<file path="src/rtl/lsu_sram_master.sv">
// lsu_sram_master: RV32 load/store to SRAM_wrapper bridge with valid/ready request and response.
// Define LSU_MISALIGN_TRAP_EN to report misaligned accesses as errors instead of force-aligning them.
module lsu_sram_master #(
    parameter int ADDR_W = 14
) (
    input  logic              clk,
    input  logic              rst,
    input  logic              req_valid,
    output logic              req_ready,
    input  logic              req_we,
    input  logic [2:0]        req_funct3,
    input  logic [31:0]       req_addr,
    input  logic [31:0]       req_wdata,
    output logic              resp_valid,
    input  logic              resp_ready,
    output logic [31:0]       resp_rdata,
    output logic              resp_err,
    output logic              sram_ceb,
    output logic              sram_web,
    output logic [31:0]       sram_bweb,
    output logic [ADDR_W-1:0] sram_a,
    output logic [31:0]       sram_di,
    input  logic [31:0]       sram_do
);
    typedef enum logic [1:0] {IDLE, RESP, HOLD} state_t;
    state_t      state;
    logic [2:0]  r_f3;
    logic [1:0]  r_off;
    logic        r_err;
    logic        r_we;
    logic [31:0] h_rdata;
    logic        h_err;
    logic        legal;
    logic        err;
    logic        acc;
    logic        act;
    logic        wr;
    logic [1:0]  off;
    logic [31:0] sh;
    logic [31:0] fmt;
    logic        unused;
    assign unused = ^req_addr[31:ADDR_W+2];
    assign legal = req_we ? (req_funct3 inside {3'd0, 3'd1, 3'd2})
                          : (req_funct3 inside {3'd0, 3'd1, 3'd2, 3'd4, 3'd5});
`ifdef LSU_MISALIGN_TRAP_EN
    logic mis;
    assign mis = (req_funct3[1:0] == 2'd1 && req_addr[0]) || (req_funct3[1:0] == 2'd2 && req_addr[1:0] != 2'd0);
    assign err = !legal || mis;
`else
    assign err = !legal;
`endif
    // byte offset within the word, force-aligned to the access size
    assign off = req_funct3[1:0] == 2'd0 ? req_addr[1:0] :
                 req_funct3[1:0] == 2'd1 ? {req_addr[1], 1'b0} : 2'd0;
    assign req_ready = !rst && (state == IDLE || (state == RESP && resp_ready));
    assign acc = req_valid && req_ready;
    assign act = acc && !err;
    assign wr = act && req_we;
    assign sram_ceb = !act;
    assign sram_web = !wr;
    assign sram_a = act ? req_addr[ADDR_W+1:2] : '0;
    assign sram_bweb = wr ? ~(req_funct3[1:0] == 2'd0 ? 32'h0000_00FF << {off, 3'b000} :
                              req_funct3[1:0] == 2'd1 ? 32'h0000_FFFF << {off, 3'b000} : 32'hFFFF_FFFF)
                          : 32'hFFFF_FFFF;
    assign sram_di = !wr ? 32'h0 :
                     req_funct3[1:0] == 2'd0 ? {4{req_wdata[7:0]}} :
                     req_funct3[1:0] == 2'd1 ? {2{req_wdata[15:0]}} : req_wdata;
    assign sh = sram_do >> {r_off, 3'b000};
    assign fmt = (r_we || r_err) ? 32'h0 :
                 r_f3 == 3'b000 ? {{24{sh[7]}}, sh[7:0]} :
                 r_f3 == 3'b001 ? {{16{sh[15]}}, sh[15:0]} :
                 r_f3 == 3'b100 ? {24'h0, sh[7:0]} :
                 r_f3 == 3'b101 ? {16'h0, sh[15:0]} : sh;
    assign resp_valid = state != IDLE;
    assign resp_rdata = state == RESP ? fmt : state == HOLD ? h_rdata : 32'h0;
    assign resp_err = state == RESP ? r_err : state == HOLD ? h_err : 1'b0;
    always_ff @(posedge clk) begin
        if (rst) begin
            state   <= IDLE;
            r_f3    <= 3'd0;
            r_off   <= 2'd0;
            r_err   <= 1'b0;
            r_we    <= 1'b0;
            h_rdata <= 32'h0;
            h_err   <= 1'b0;
        end else begin
            if (acc) begin
                r_f3  <= req_funct3;
                r_off <= off;
                r_err <= err;
                r_we  <= req_we;
            end
            // DO is only valid in the cycle after the read, so a stalled response is latched
            if (state == RESP && !resp_ready) begin
                h_rdata <= fmt;
                h_err   <= r_err;
            end
            state <= acc ? RESP :
                     (state == RESP || state == HOLD) && !resp_ready ? HOLD : IDLE;
        end
    end
endmodule

</file>
<file path="config.mk">
export PLATFORM = asap7
export DESIGN_NAME = lsu_sram_master
export DESIGN_NICKNAME = d
export VERILOG_FILES = /design/src/rtl/lsu_sram_master.sv
export SDC_FILE = /design/constraint.sdc
export NUM_CORES = 1
export LEC_CHECK = 0
export BUFFER_PORTS_ARGS = -buffer_cell BUFx2_ASAP7_75t_R
export CAP_MARGIN = 25
export CORE_MARGIN = 0.5
export CORE_UTILIZATION = 48
export CORNER = BC
export DETAILED_ROUTE_END_ITERATION = 8
export PLACE_DENSITY_LB_ADDON = 0.08
export SETUP_SLACK_MARGIN = 30.0
export SKIP_LAST_GASP = 1
export SLEW_MARGIN = 20
export SYNTH_ARGS = -nofsm -noshare
export SYNTH_HDL_FRONTEND = slang
export SYNTH_SLANG_ARGS = --single-unit
</file>
<file path="constraint.sdc">
# times in ps, capacitances in fF
create_clock -name clk -period 493 [get_ports clk]
set_input_delay 147.9 -clock clk [delete_from_list [all_inputs] [get_ports clk]]
set_output_delay 147.9 -clock clk [all_outputs]
set_load 0.5 [all_outputs]
</file>
==> results by stage, run 1 <==
Worst setup path:
- The count of cell instances traversed by the critical path is 8.
- The number of cells on the worst reg-to-reg path is 6.
- In this run the worst setup path terminates at resp_rdata[22].
- In this run the critical register-to-register path is captured at h_rdata[22]$_SDFFE_PP0P_.
- The category of cells accounting for the largest share of critical-path delay is compound AO/OA/AOI/OAI gates.
- The worst-path maximum fanout is 16.
- For this run, the slowest stage of the critical path takes 30 ps.
- The startpoint identified for the worst register-to-register timing path is r_off[1]$_SDFFE_PP0P_.
- The number of buffers and inverters on the critical path is 3.
- STA classifies the critical path endpoint as a primary output.
- By instance count, the cell type seen most on the critical path is BUFx2.
- On the critical path, the stage with the largest delay is an instance of OA211x2.
- Traced cell by cell, the critical path runs through BUFx2 -> NAND2x1 -> OA211x2 -> OR2x2 -> AO21x1 -> BUFx3 -> OAI22x1 -> BUFx2.
- The worst setup path is launched from an input pin.
- For the worst setup path, the data arrival time is 312 ps.
- The launch point of the worst path is sram_do[23].
- In this run the register-to-register setup slack is 223 ps.
- The required time reported for the critical path endpoint is 345 ps.
- The setup path with the least slack is of type in -> out.

Global route:
- The number of global-route vias before repair is 4631.
- The overall overflow remaining after global route is 0.
- For this run, the total global-route usage over all layers was measured as 0.1144.
- The wire length of the first global-routing pass is 2044 um.
- Entering global routing, the biggest net connects 37 pins.

Logic synthesis:
- By area the synthesized netlist is led by DFFHQNx1, OAI22x1, AND2x2.
- The post-synthesis instance area is 52.84 sq um.
- The dominant cell by count in the synthesized netlist is AND2x2.
- The area fraction in compound gates after synthesis is 0.3841.
- The cell type with the highest aggregate area in the netlist is DFFHQNx1.
- The number of synthesized register bits is 42.
- The proportion of register bits with asynchronous set or reset after synthesis is 0.
- The number of nets in the synthesized netlist is 559.
- The number of warnings reported in the yosys synthesis log is 1.
- The arithmetic-cell share of the synthesized area counting full adders, half adders and majority gates is 0.
- In the synthesized netlist, the cells that appear most often are AND2x2, OAI22x1, BUFx2.
- In the synthesized netlist the dominant register cell turns out to be DFFHQNx1.
- Of the total synthesized cell area, the portion taken by XOR and XNOR cells is 0.
- The share of synthesized area in the top cell type comes to 0.2318.
- The average size of a mapped cell is 0.1161 sq um.
- The post-synthesis share of cell area spent on and, or, nand and nor gates is 0.2652.
- The portion of the post-synthesis area used by sequential elements is 0.2318.
- The number of distinct standard cells referenced by the synthesized netlist is 25.
- The main combinational cell family by area after synthesis is compound AO/OA/AOI/OAI gates.
- The instance count of the mapped netlist is 455.

Route:
- After detailed routing, the total wire length is 1291 um.
- The wire length per cell is 1.874 um.
- The count of unresolved DRC violations after routing is 0.
- The count of nets left with antenna violations once routing finished came out at 0.
- The top layer reached by signal wires is M5.
- The routed design uses 151 um of M4 wire.
- The pre-antenna-repair detailed-routing pass consisted of 4 iterations.
- The total via count in the routed design is 4777.
- The initial detailed-routing violation count is 68.
- The routed length on M2 is 456 um.
- The average vias per placed instance is 6.933.
- In the detailed route, the total length drawn on M3 is 624 um.

Placed design:
- Detailed placement finished with a half-perimeter wire length of 1030 um.
- The number of buffer cells added on primary ports is 202.
- The congestion estimate from routability-driven global placement came to 0.5798.
- The worst setup slack before clock tree synthesis is 19.30 ps.

STA:
- The max-slew headroom at the worst pin is 0.5863.
- The number of pins with negative max-slew slack in the final report is 0.
- The clock period minus worst slack is 459.7 ps.
- The final cycle utilization of the critical path is 0.9324.
- After layout, the worst setup slack is 33.32 ps.
- The peak clock frequency supported by timing is 2.175 GHz.
- The final number of setup-violating endpoints is 0.
- The sum of negative setup slack is 0 ps.
- The final count of hold timing violations came to 0.
- The transition at the pin with the smallest max-transition slack is 132.4 ps.
- Setup repair after global routing left no endpoint under its margin.
- Clock skew on the completed layout was measured at 3.634 ps.

Final layout:
- The relative area change from synthesis to final layout is 27.12%.
- The repair_antennas step left the layout with diodes totalling 0.
- Of the cells placed in the final design, the portion with a size suffix greater than 1 is 0.6101.
- The layout net count is 716.

Clock network:
- The root cell of the clock tree is BUFx2.
- The clock insertion delay at the later pin of the skew report is 40 ps.
- The tree built by TritonCTS fans out to 42 sinks.
- In this run, post-CTS hold repair placed 0 buffers.
- Counting the buffers created by CTS gives 5.
- The clock slew seen by the registers of the worst setup and hold paths is 30 ps.
- The number of levels in the clock H-tree is 2.
- The clock tree buffer depth is 2.
- TritonCTS built the clock tree.

Die:
- The area of the core region is 106.9 sq um.
- The total number of placement rows is 38.
- The initial core utilization is 0.4941.
- The floorplan step defined a die boundary enclosing 132.0 sq um.
- The height of the die is 11.49 um.
- The die span in x is 11.49 um.
- The count of pins on the block boundary is 219.

Power:
- The worst-case IR drop observed on VDD is 0.002231 V.
- The analysis attributes to cell leakage a power of 44.33 nW.
- In this run the power density over the cells is 5331 mW/mm^2.

Min path:
- In this run the worst hold path is classified as reg -> reg.

Job:
- The total of max-cap violations is 0.

Outcome:
- The flow ran to the end, and the final reports show no timing, DRC or antenna violations.
## power by group
group	total [mW]	switching [mW]	leakage [nW]	internal (mW)
logic	0.140	0.0706	36.9	0.0691
registers	0.142	0.00566	6.89	0.136
clock network	0.0764	0.0444	0.571	0.0320
total	0.358	0.121	44.3	0.237
## through the flow
stage	power (mW)	cell area [sq um]	utilization	cells	hold slack (ps)
detailed placement	0.2855	65.79	0.6152	679	37.20
floorplan	0.2490	52.84	-	455	36.14
finish	0.3581	67.17	0.6282	689	38.27
global route	0.3689	67.17	0.6282	689	39.50
global placement	0.2845	65.79	0.6152	679	36.79
CTS	0.3592	66.85	0.6252	687	38.47
## layout by cell type, fill, tap and decap left out, types with 4 or more instances in the layout
cell,instances
AND3x1,13
AOI21x1,8
DFFHQNx1,42
INVx1,21
AOI221x1,6
NOR2x1,4
OA211x2,30
OA21x2,5
AND2x2,88
BUFx2,208
OR3x2,4
AO21x1,44
OAI22x1,65
BUFx3,11
OR3x1,6
OR2x2,15
NAND2x1,25
## how the worst min path moves through the flow
stage / end / startpoint / cells after the start
final: h_rdata[22]$_SDFFE_PP0P_ / h_rdata[22]$_SDFFE_PP0P_ / 1
after global routing: h_rdata[15]$_SDFFE_PP0P_ / h_rdata[15]$_SDFFE_PP0P_ / 1
after CTS: h_rdata[15]$_SDFFE_PP0P_ / h_rdata[15]$_SDFFE_PP0P_ / 1
after detailed placement: h_rdata[14]$_SDFFE_PP0P_ / h_rdata[14]$_SDFFE_PP0P_ / 1
after global placement: h_rdata[22]$_SDFFE_PP0P_ / h_rdata[22]$_SDFFE_PP0P_ / 1
after floorplan: h_rdata[14]$_SDFFE_PP0P_ / h_rdata[14]$_SDFFE_PP0P_ / 1
## layer usage
metal,vias up,track usage
M7,-,0
M6,0,0
M5,0,0.03454
M4,102,0.05539
M3,347,0.2313
M2,2437,0.2383
M1,1891,-
## logic make-up (layout without fill, tap and decap cells)
group | Yosys count | in the layout
and+or+nand+nor | 159 | 160
DFF | 42 | 42
buffers and inverters | 91 | 248
AOI/OAI and AO/OA | 163 | 163
## state kept, by name, indices dropped and copies added (netlist names)
name / cells
r_we: 1
h_err: 1
r_err: 1
r_f3: 3
state: 2
r_off: 2
h_rdata: 32
## cell type report
class | count | area (sq um)
fill | 656 | 39.76
multi-input combinational | 323 | 34.66
timing repair buffer | 215 | 16.10
sequential | 42 | 12.25
tap | 76 | 2.216
inverter | 25 | 1.181
clock buffer | 7 | 0.6707
clock inverter | 1 | 0.1021
## timing repair
action	4_1_cts	5_1_grt
gates cloned	0	1
pin swaps	1	1
setup buffers	0	1
setup endpoints to repair	48	42
resized for setup	4	4
Power figures use the tool's default switching activity.
==> run 2, diff against run 1 <==
- clock period: 493 -> 440 ps (I/O delays scaled with it)
==> run 2 against run 1 <==
Non-clock buffer count rose by 15. Routed wire length rose by 4.6%. Global-route usage rose by 0.29 points. Utilization rose by 2.7 points. Worst setup slack got worse by 16 ps. Sequential power rose by 12%. Clock skew rose by 0.30 ps. First-iteration DRC count rose by 63%. Sequential share of layout area fell by 0.74 points. Critical endpoint is now resp_rdata[26]. Largest cell class unchanged. Highest routed layer unchanged.
==> results by stage, run 2 (synthesized netlist as in run 1, its figures left out) <==
Worst setup path:
- Critical-path cell list: BUFx2 -> INVx1 -> OA211x2 -> OR5x1 -> BUFx3 -> AND3x4 -> OAI22x1 -> BUFx3 (was BUFx2 -> NAND2x1 -> OA211x2 -> OR2x2 -> AO21x1 -> BUFx3 -> OAI22x1 -> BUFx2).
- The worst path arrival time is 290 ps (was 312 ps).
- The category of cells accounting for the largest share of critical-path delay is simple AND/OR/NAND/NOR gates (was compound AO/OA/AOI/OAI gates).
- The required time reported for the critical path endpoint is 308 ps (was 345 ps).
- The library cell contributing the largest single delay on the critical path was OR5x1 (was OA211x2).
- The number of cells on the worst reg-to-reg path is 6 (unchanged).
- The capturing element type of the critical path is a primary output (unchanged).
- The sort of element at the start of the critical path is an input pin (unchanged).
- The most prevalent standard cell on the critical path is BUFx3 (was BUFx2).
- The critical path class is in -> out (unchanged).
- The stage delay of the slowest cell on the critical path came to 42 ps (was 30 ps).
- The worst-path maximum fanout is 8 (was 16).
- The count of cell instances traversed by the critical path was 8 (unchanged).
- The number of buffer and inverter instances along the worst setup path is 4 (was 3).

Placed design:
- The worst setup slack before clock tree synthesis is 10.38 ps (was 19.30 ps).
- The number of buffer cells added on primary ports is 202 (unchanged).
- The number of placed instances with taps included was 680 (was 679).
- The placed wire-length estimate is 1029 um (was 1030 um).
- The placer congestion estimate is 0.5700 (was 0.5798).

Clock network:
- The number of clock sinks is 42 (unchanged).
- The CTS buffer count came to 5 (unchanged).
- The clock tree from TritonCTS is built (unchanged).
- The clock tree buffer depth is 2 (unchanged).
- The clock insertion delay at the later pin of the skew report is 41 ps (was 40 ps).
- The number of hold-repair buffers added at the cts stage is 0 (unchanged).
- The number of levels in the clock H-tree is 2 (unchanged).
- The clock slew seen by the registers of the worst setup and hold paths is 31 ps (was 30 ps).
- The root cell of the clock tree was BUFx2 (unchanged).

Global route:
- The total track usage is 0.1172 (was 0.1144).
- The wire length of the first global-routing pass was 2074 um (was 2044 um).
- The overall overflow remaining after global route is 0 (unchanged).
- The number of global-route vias before repair is 4705 (was 4631).
- The pin count of the biggest net entering global routing came to 36 (was 37).

Die:
- The area of the core region is 106.9 sq um (unchanged).
- The die footprint is 132.0 sq um (unchanged).
- The count of pins on the block boundary is 219 (unchanged).
- The die span in x came to 11.49 um (unchanged).
- The total number of placement rows came to 38 (unchanged).
- The height of the die is 11.49 um (unchanged).
- The initial core utilization is 0.4941 (unchanged).

Route:
- The average vias per placed instance is 6.989 (was 6.933).
- The total length of routed wires is 1350 um (was 1291 um).
- The initial detailed-routing violation count is 111 (was 68).
- The M4 wire length is 145 um (was 151 um).
- The wire length per cell came to 1.909 um (was 1.874 um).
- The routed length on M2 was 475 um (was 456 um).
- The routed wire length on M3 came to 651 um (was 624 um).
- The total via count in the routed design is 4941 (was 4777).
- The first-pass iteration count of the detailed router came to 4 (unchanged).
- The post-detailed-route count of antenna-violating nets is 0 (unchanged).
- The count of unresolved DRC violations after routing came to 0 (unchanged).

Final layout:
- Commonest cells after routing, fill and taps aside: BUFx2, AND2x2, OAI22x1 (unchanged).
- The leading cell type in the layout, fill and taps excluded was BUFx2 (unchanged).
- The flip-flop count of the largest register after layout is 32 (unchanged).
- The core occupancy in the finished layout is 0.6549 (was 0.6282).
- The multi-input combinational cell area is 35.41 sq um (was 34.66 sq um).
- The sequential cell area in the final layout came to 12.25 sq um (unchanged).
- The number of antenna diodes is 0 (unchanged).
- The relative area change from synthesis to final layout is 32.53% (was 27.12%).
- The share of final-layout standard cells stronger than drive strength 1 is 0.6355 (was 0.6101).
- The fill cell total of the finished layout is 634 (was 656).
- The layout net count is 734 (was 716).
- The post-route non-filler standard cell count is 707 (was 689).
- The register with the most flip-flops is h_rdata (unchanged).
- Biggest registers after layout: h_rdata x32, r_f3 x3 (unchanged).

STA:
- In the finished design, the share of the clock period the worst path needs comes to 0.9599.
- The final number of setup-violating endpoints is 0 (unchanged).
- The transition at the pin with the smallest max-transition slack was 136.2 ps (was 132.4 ps).
- The clock skew is 3.937 ps (was 3.634 ps).
- The minimum hold slack came to 38.33 ps (was 38.27 ps).
- The sum of negative setup slack is 0 ps (unchanged).
- The final count of hold timing violations came to 0 (unchanged).
- The slack of the critical path came to 17.65 ps (was 33.32 ps).
- The number of pins with negative max-slew slack in the final report is 0 (unchanged).
- The clock period minus worst slack is 422.4 ps.
- Timing would allow up to 2.368 GHz.
- Setup repair after global routing missed its margin: yes (was no).
- The max-slew headroom at the worst pin was 0.5744 (was 0.5863).

Min path:
- The count of cells along the worst hold path is 1 (unchanged).
- The path type of the worst min-delay path was reg -> reg (unchanged).

Power:
- The switching share of power is 0.3110 (was 0.3370).
- The share of total power in sequential cells is 0.356 (was 0.396).
- The power density over cell area is 6393 mW/mm^2 (was 5331 mW/mm^2).
- The reported net switching power was 139.2 uW (was 120.7 uW).
- The cell-internal power came to 308.4 uW (was 237.4 uW).
- The combinational fraction of design power is 0.384 (was 0.390).
- The relative contribution of the clock network to total power is 0.260 (was 0.213).
- The largest voltage drop on the vdd net was 0.002815 V (was 0.002231 V).
- The leakage power figure is 47.49 nW (was 44.33 nW).

Outcome:
- Run status: finished clean (unchanged).

Job:
- The total of max-cap violations came to 0 (unchanged).
## run 2: cell count changes in the layout (fill, tap and decap cells not counted), moves of 2 or more
cell    before  now
BUFx3       11   47
AND3x1      13    6
BUFx2      208  185
AND3x2       0    8
NOR2x2       1    3
## run 2: area by class of cell
class,instances,share of cell area
multi-input combinational,326,0.5057
timing repair buffer,230,0.2540
sequential,42,0.1749
tap,76,0.03165
inverter,25,0.01728
clock buffer,8,0.01645
## run 2: per-layer routing
metal | global-route usage | up-vias | part of all wire
M5 | 0.04200 | 0 | 0.059
M1 | - | 1932 | -
M6 | 0 | 0 | 0
M4 | 0.04576 | 134 | 0.11
M2 | 0.2536 | 2496 | 0.35
M3 | 0.2320 | 379 | 0.48
M7 | 0 | - | 0
## run 2: metrics by stage
step                total power, mW  area, sq um
global route                 0.4602        70.03
detailed placement           0.3206        66.03
CTS                          0.4403        68.70
global placement             0.3197        66.03
floorplan                    0.2793        53.00
finish                       0.4477        70.03
## run 2: worst paths after layout
path                                 start                  endpoint  slack, ps
hold / removal    h_rdata[21]$_SDFFE_PP0P_  h_rdata[21]$_SDFFE_PP0P_         38
setup / recovery               sram_do[23]            resp_rdata[26]         18
setup reg to reg     r_off[0]$_SDFFE_PP0P_  h_rdata[27]$_SDFFE_PP0P_        168
hold reg to reg   h_rdata[21]$_SDFFE_PP0P_  h_rdata[21]$_SDFFE_PP0P_         38
## run 2: power by group through the flow
stage / registers (mW) / clock network, mW / logic, mW
after floorplan: 0.164 / 0 / 0.115
after global placement: 0.165 / 0 / 0.155
after detailed placement: 0.165 / 0 / 0.156
after CTS: 0.159 / 0.117 / 0.164
after global routing: 0.160 / 0.121 / 0.179
final: 0.159 / 0.116 / 0.172
## run 2: repair_timing
item                                    in CTS  in global routing
gates cloned                                 3                  2
pin swaps                                   10                 14
endpoints found under the setup margin      71                 62
gates resized for setup                     16                 27
setup buffers                                6                  8
==> run 3, diff against run 2 <==
- PLACE_DENSITY: not set -> 0.95
- PLACE_DENSITY_LB_ADDON: 0.08 -> not set
==> run 3 against run 2 <==
Register-to-register slack hardly changed. Power shrank 9.3%. First-iteration DRC count fell by 28%. Critical endpoint is now resp_rdata[27]. Final cell count increased by 0.14%. Combinational power is 3% higher. Utilization fell by 0.27 points. Sequential share of layout area increased by 0.094 points. Global-route usage up 0.98 points. Clock skew decreased by 0.77 ps. Hold slack worse by 0.059 ps. Via count rose by 5.3%. Die area did not move.
==> results by stage, run 3 (synthesized netlist as in run 1, its figures left out) <==
Die:
- The die footprint was 132.0 sq um (unchanged).
- The height of the die was 11.49 um (unchanged).
- The die span in x was 11.49 um (unchanged).
- The total number of placement rows is 38 (unchanged).
- The area of the core region was 106.9 sq um (unchanged).
- The initial core utilization is 0.4941 (unchanged).
- The count of pins on the block boundary is 219 (unchanged).

STA:
- The clock skew is 3.164 ps (was 3.937 ps).
- The max-slew headroom at the worst pin is 0.5417 (was 0.5744).
- The peak clock frequency supported by timing was 2.353 GHz (was 2.368 GHz).
- The slack of the critical path is 15.07 ps (was 17.65 ps).
- The final cycle utilization of the critical path was 0.9658 (was 0.9599).
- The number of pins with negative max-slew slack in the final report is 0 (unchanged).
- The final number of setup-violating endpoints came to 0 (unchanged).
- The transition at the pin with the smallest max-transition slack was 146.6 ps (was 136.2 ps).
- Setup repair after global routing missed its margin: yes (unchanged).
- The sum of negative setup slack is 0 ps (unchanged).
- The final count of hold timing violations is 0 (unchanged).
- The clock period minus worst slack is 424.9 ps (was 422.4 ps).

Global route:
- The M4 track utilization from global routing is 0.06081 (was 0.04576).
- The wire length of the first global-routing pass is 2278 um (was 2074 um).
- The fraction of M2 tracks used by global routing was 0.2593 (was 0.2536).
- The overall overflow remaining after global route is 0 (unchanged).
- The busiest layer in global routing was M3 (was M2).
- The M3 usage is 0.2694 (was 0.2320).
- The number of global-route vias before repair is 5009 (was 4705).
- The pin count of the biggest net entering global routing came to 35 (was 36).
- The total track usage was 0.1271 (was 0.1172).

Clock network:
- The number of levels in the clock H-tree is 2 (unchanged).
- The clock tree from TritonCTS is built (unchanged).
- The number of hold-repair buffers added at the cts stage is 0 (unchanged).
- The clock slew seen by the registers of the worst setup and hold paths was 27 ps (was 31 ps).
- The number of clock sinks is 42 (unchanged).
- The CTS buffer count came to 5 (unchanged).
- The clock insertion delay at the later pin of the skew report is 40 ps (was 41 ps).
- The root cell of the clock tree is BUFx2 (unchanged).
- The clock tree buffer depth was 2 (unchanged).

Final layout:
- The layout net count is 735 (was 734).
- The register with the most flip-flops is h_rdata (unchanged).
- The core occupancy in the finished layout is 0.6522 (was 0.6549).
- The share of final-layout standard cells stronger than drive strength 1 is 0.6361 (was 0.6355).
- The leading cell type in the layout, fill and taps excluded is BUFx2 (unchanged).
- Commonest cells after routing, fill and taps aside: BUFx2, AND2x2, OAI22x1 (unchanged).
- Biggest registers after layout: h_rdata x32, r_f3 x3 (unchanged).
- The flip-flop count of the largest register after layout is 32 (unchanged).
- The number of antenna diodes is 0 (unchanged).
- The relative area change from synthesis to final layout is 31.98% (was 32.53%).

Worst setup path:
- The setup slack of the worst register-to-register path was 167 ps (was 168 ps).
- The capturing element type of the critical path is a primary output (unchanged).
- The sort of element at the start of the critical path is an input pin (unchanged).
- The number of cells on the worst reg-to-reg path came to 5 (was 6).
- The startpoint of the worst register-to-register path is r_err$_SDFFE_PP0P_ (was r_off[0]$_SDFFE_PP0P_).
- The worst path arrival time is 293 ps (was 290 ps).
- The worst-path maximum fanout is 8 (unchanged).
- The critical path class is in -> out (unchanged).
- The required time reported for the critical path endpoint came to 308 ps (about the same).
- The critical register-to-register path endpoint is h_rdata[17]$_SDFFE_PP0P_ (was h_rdata[27]$_SDFFE_PP0P_).

Min path:
- The count of cells along the worst hold path was 1 (unchanged).
- The path type of the worst min-delay path is reg -> reg (unchanged).
- The sink of the worst hold path was h_rdata[18]$_SDFFE_PP0P_ (was h_rdata[21]$_SDFFE_PP0P_).
- The startpoint of the lowest-slack hold path is h_rdata[18]$_SDFFE_PP0P_ (was h_rdata[21]$_SDFFE_PP0P_).

Power:
- The power density over cell area is 5825 mW/mm^2 (was 6393 mW/mm^2).
- The share of total power in sequential cells is 0.392 (was 0.356).
- The switching share of power was 0.3454 (was 0.3110).
- The combinational fraction of design power came to 0.436 (was 0.384).
- The relative contribution of the clock network to total power is 0.172 (was 0.260).
- The reported net switching power is 140.3 uW (was 139.2 uW).
- The leakage power figure was 46.96 nW (was 47.49 nW).
- The cell-internal power is 265.8 uW (was 308.4 uW).
- The largest voltage drop on the vdd net is 0.002362 V (was 0.002815 V).

Route:
- The average vias per placed instance is 7.352 (was 6.989).
- The wire length per cell is 2.086 um (was 1.909 um).
- The count of unresolved DRC violations after routing came to 0 (unchanged).
- The total length of routed wires came to 1477 um (was 1350 um).
- The post-detailed-route count of antenna-violating nets was 0 (unchanged).
- The total via count in the routed design came to 5205 (was 4941).
- The initial detailed-routing violation count is 80 (was 111).
- The first-pass iteration count of the detailed router is 4 (unchanged).

Placed design:
- The number of buffer cells added on primary ports was 202 (unchanged).
- The placed wire-length estimate is 1085 um (was 1029 um).
- The worst setup slack before clock tree synthesis is 9.296 ps (was 10.38 ps).
- The placer congestion estimate is 0.6039 (was 0.5700).

Outcome:
- Run status: finished clean (unchanged).

Job:
- The total of max-cap violations was 0 (unchanged).
[run 3: cell types whose count changed in the layout (fill, tap and decap cells not counted), moves of 2 or more]
cell / previous run / this run
AND3x2: 8 / 4
AND3x4: 2 / 4
BUFx2: 185 / 194
BUFx3: 47 / 39
BUFx6f: 2 / 5
INVx2: 2 / 4
[run 3: per-stage QoR]
| step | std cells | power [mW] | hold WS, ps | instance area [sq um] |
|---|---|---|---|---|
| after floorplan | 455 | 0.2793 | 36.14 | 53.00 |
| after global placement | 679 | 0.3184 | 36.80 | 65.95 |
| after detailed placement | 679 | 0.3214 | 37.32 | 65.95 |
| after CTS | 694 | 0.3911 | 38.09 | 67.80 |
| after global routing | 708 | 0.4155 | 38.96 | 69.74 |
| final | 708 | 0.4062 | 38.27 | 69.74 |
[run 3: repair_timing]
action,4_1_cts,5_1_grt
cloned,3,2
setup buffers,4,12
endpoints found under the setup margin,71,50
gates resized for setup,13,26
pin swaps,6,18
[run 3: area by class of cell]
cell class / count / area, sq um
Timing Repair Buffer: 232 / 18.04
Tap cell: 76 / 2.216
Clock buffer: 7 / 0.5103
Inverter: 25 / 1.196
Clock inverter: 1 / 0.07290
Fill cell: 459 / 37.19
Multi-Input combinational cell: 325 / 35.44
Sequential cell: 42 / 12.26
[run 3: worst max path at each step]
stage	start	to	slack, ps	depth (start not counted)
6_report	sram_do[15]	resp_rdata[27]	15	8
5_1_grt	sram_do[15]	resp_rdata[27]	13	8
4_1_cts	sram_do[15]	resp_rdata[26]	18	8
3_5_place_dp	rst	sram_bweb[9]	9	9
3_3_place_gp	rst	sram_bweb[12]	11	9
2_1_floorplan	rst	sram_bweb[10]	32	9
[run 3: power by group through the flow]
stage          combinational (mW)  clock, mW  sequential, mW
5_1_grt                     0.182     0.0732           0.160
4_1_cts                     0.162     0.0697           0.159
6_report                    0.177     0.0699           0.159
2_1_floorplan               0.115          0           0.164
3_3_place_gp                0.154          0           0.165
3_5_place_dp                0.156          0           0.165
[run 3: worst max-delay path: stages]
cell	delay (ps)
BUFx12f	10
NAND2x2	5
OA211x2	28
OR5x1	44
BUFx6f	21
AND3x4	22
OAI22x1	11
BUFx3	17
[run 3: per-layer routing]
metal / up-vias / routed length (um)
M7: - / 0
M6: 0 / 0
M5: 0 / 60
M4: 114 / 232
M3: 535 / 742
M2: 2624 / 441
M1: 1932 / -
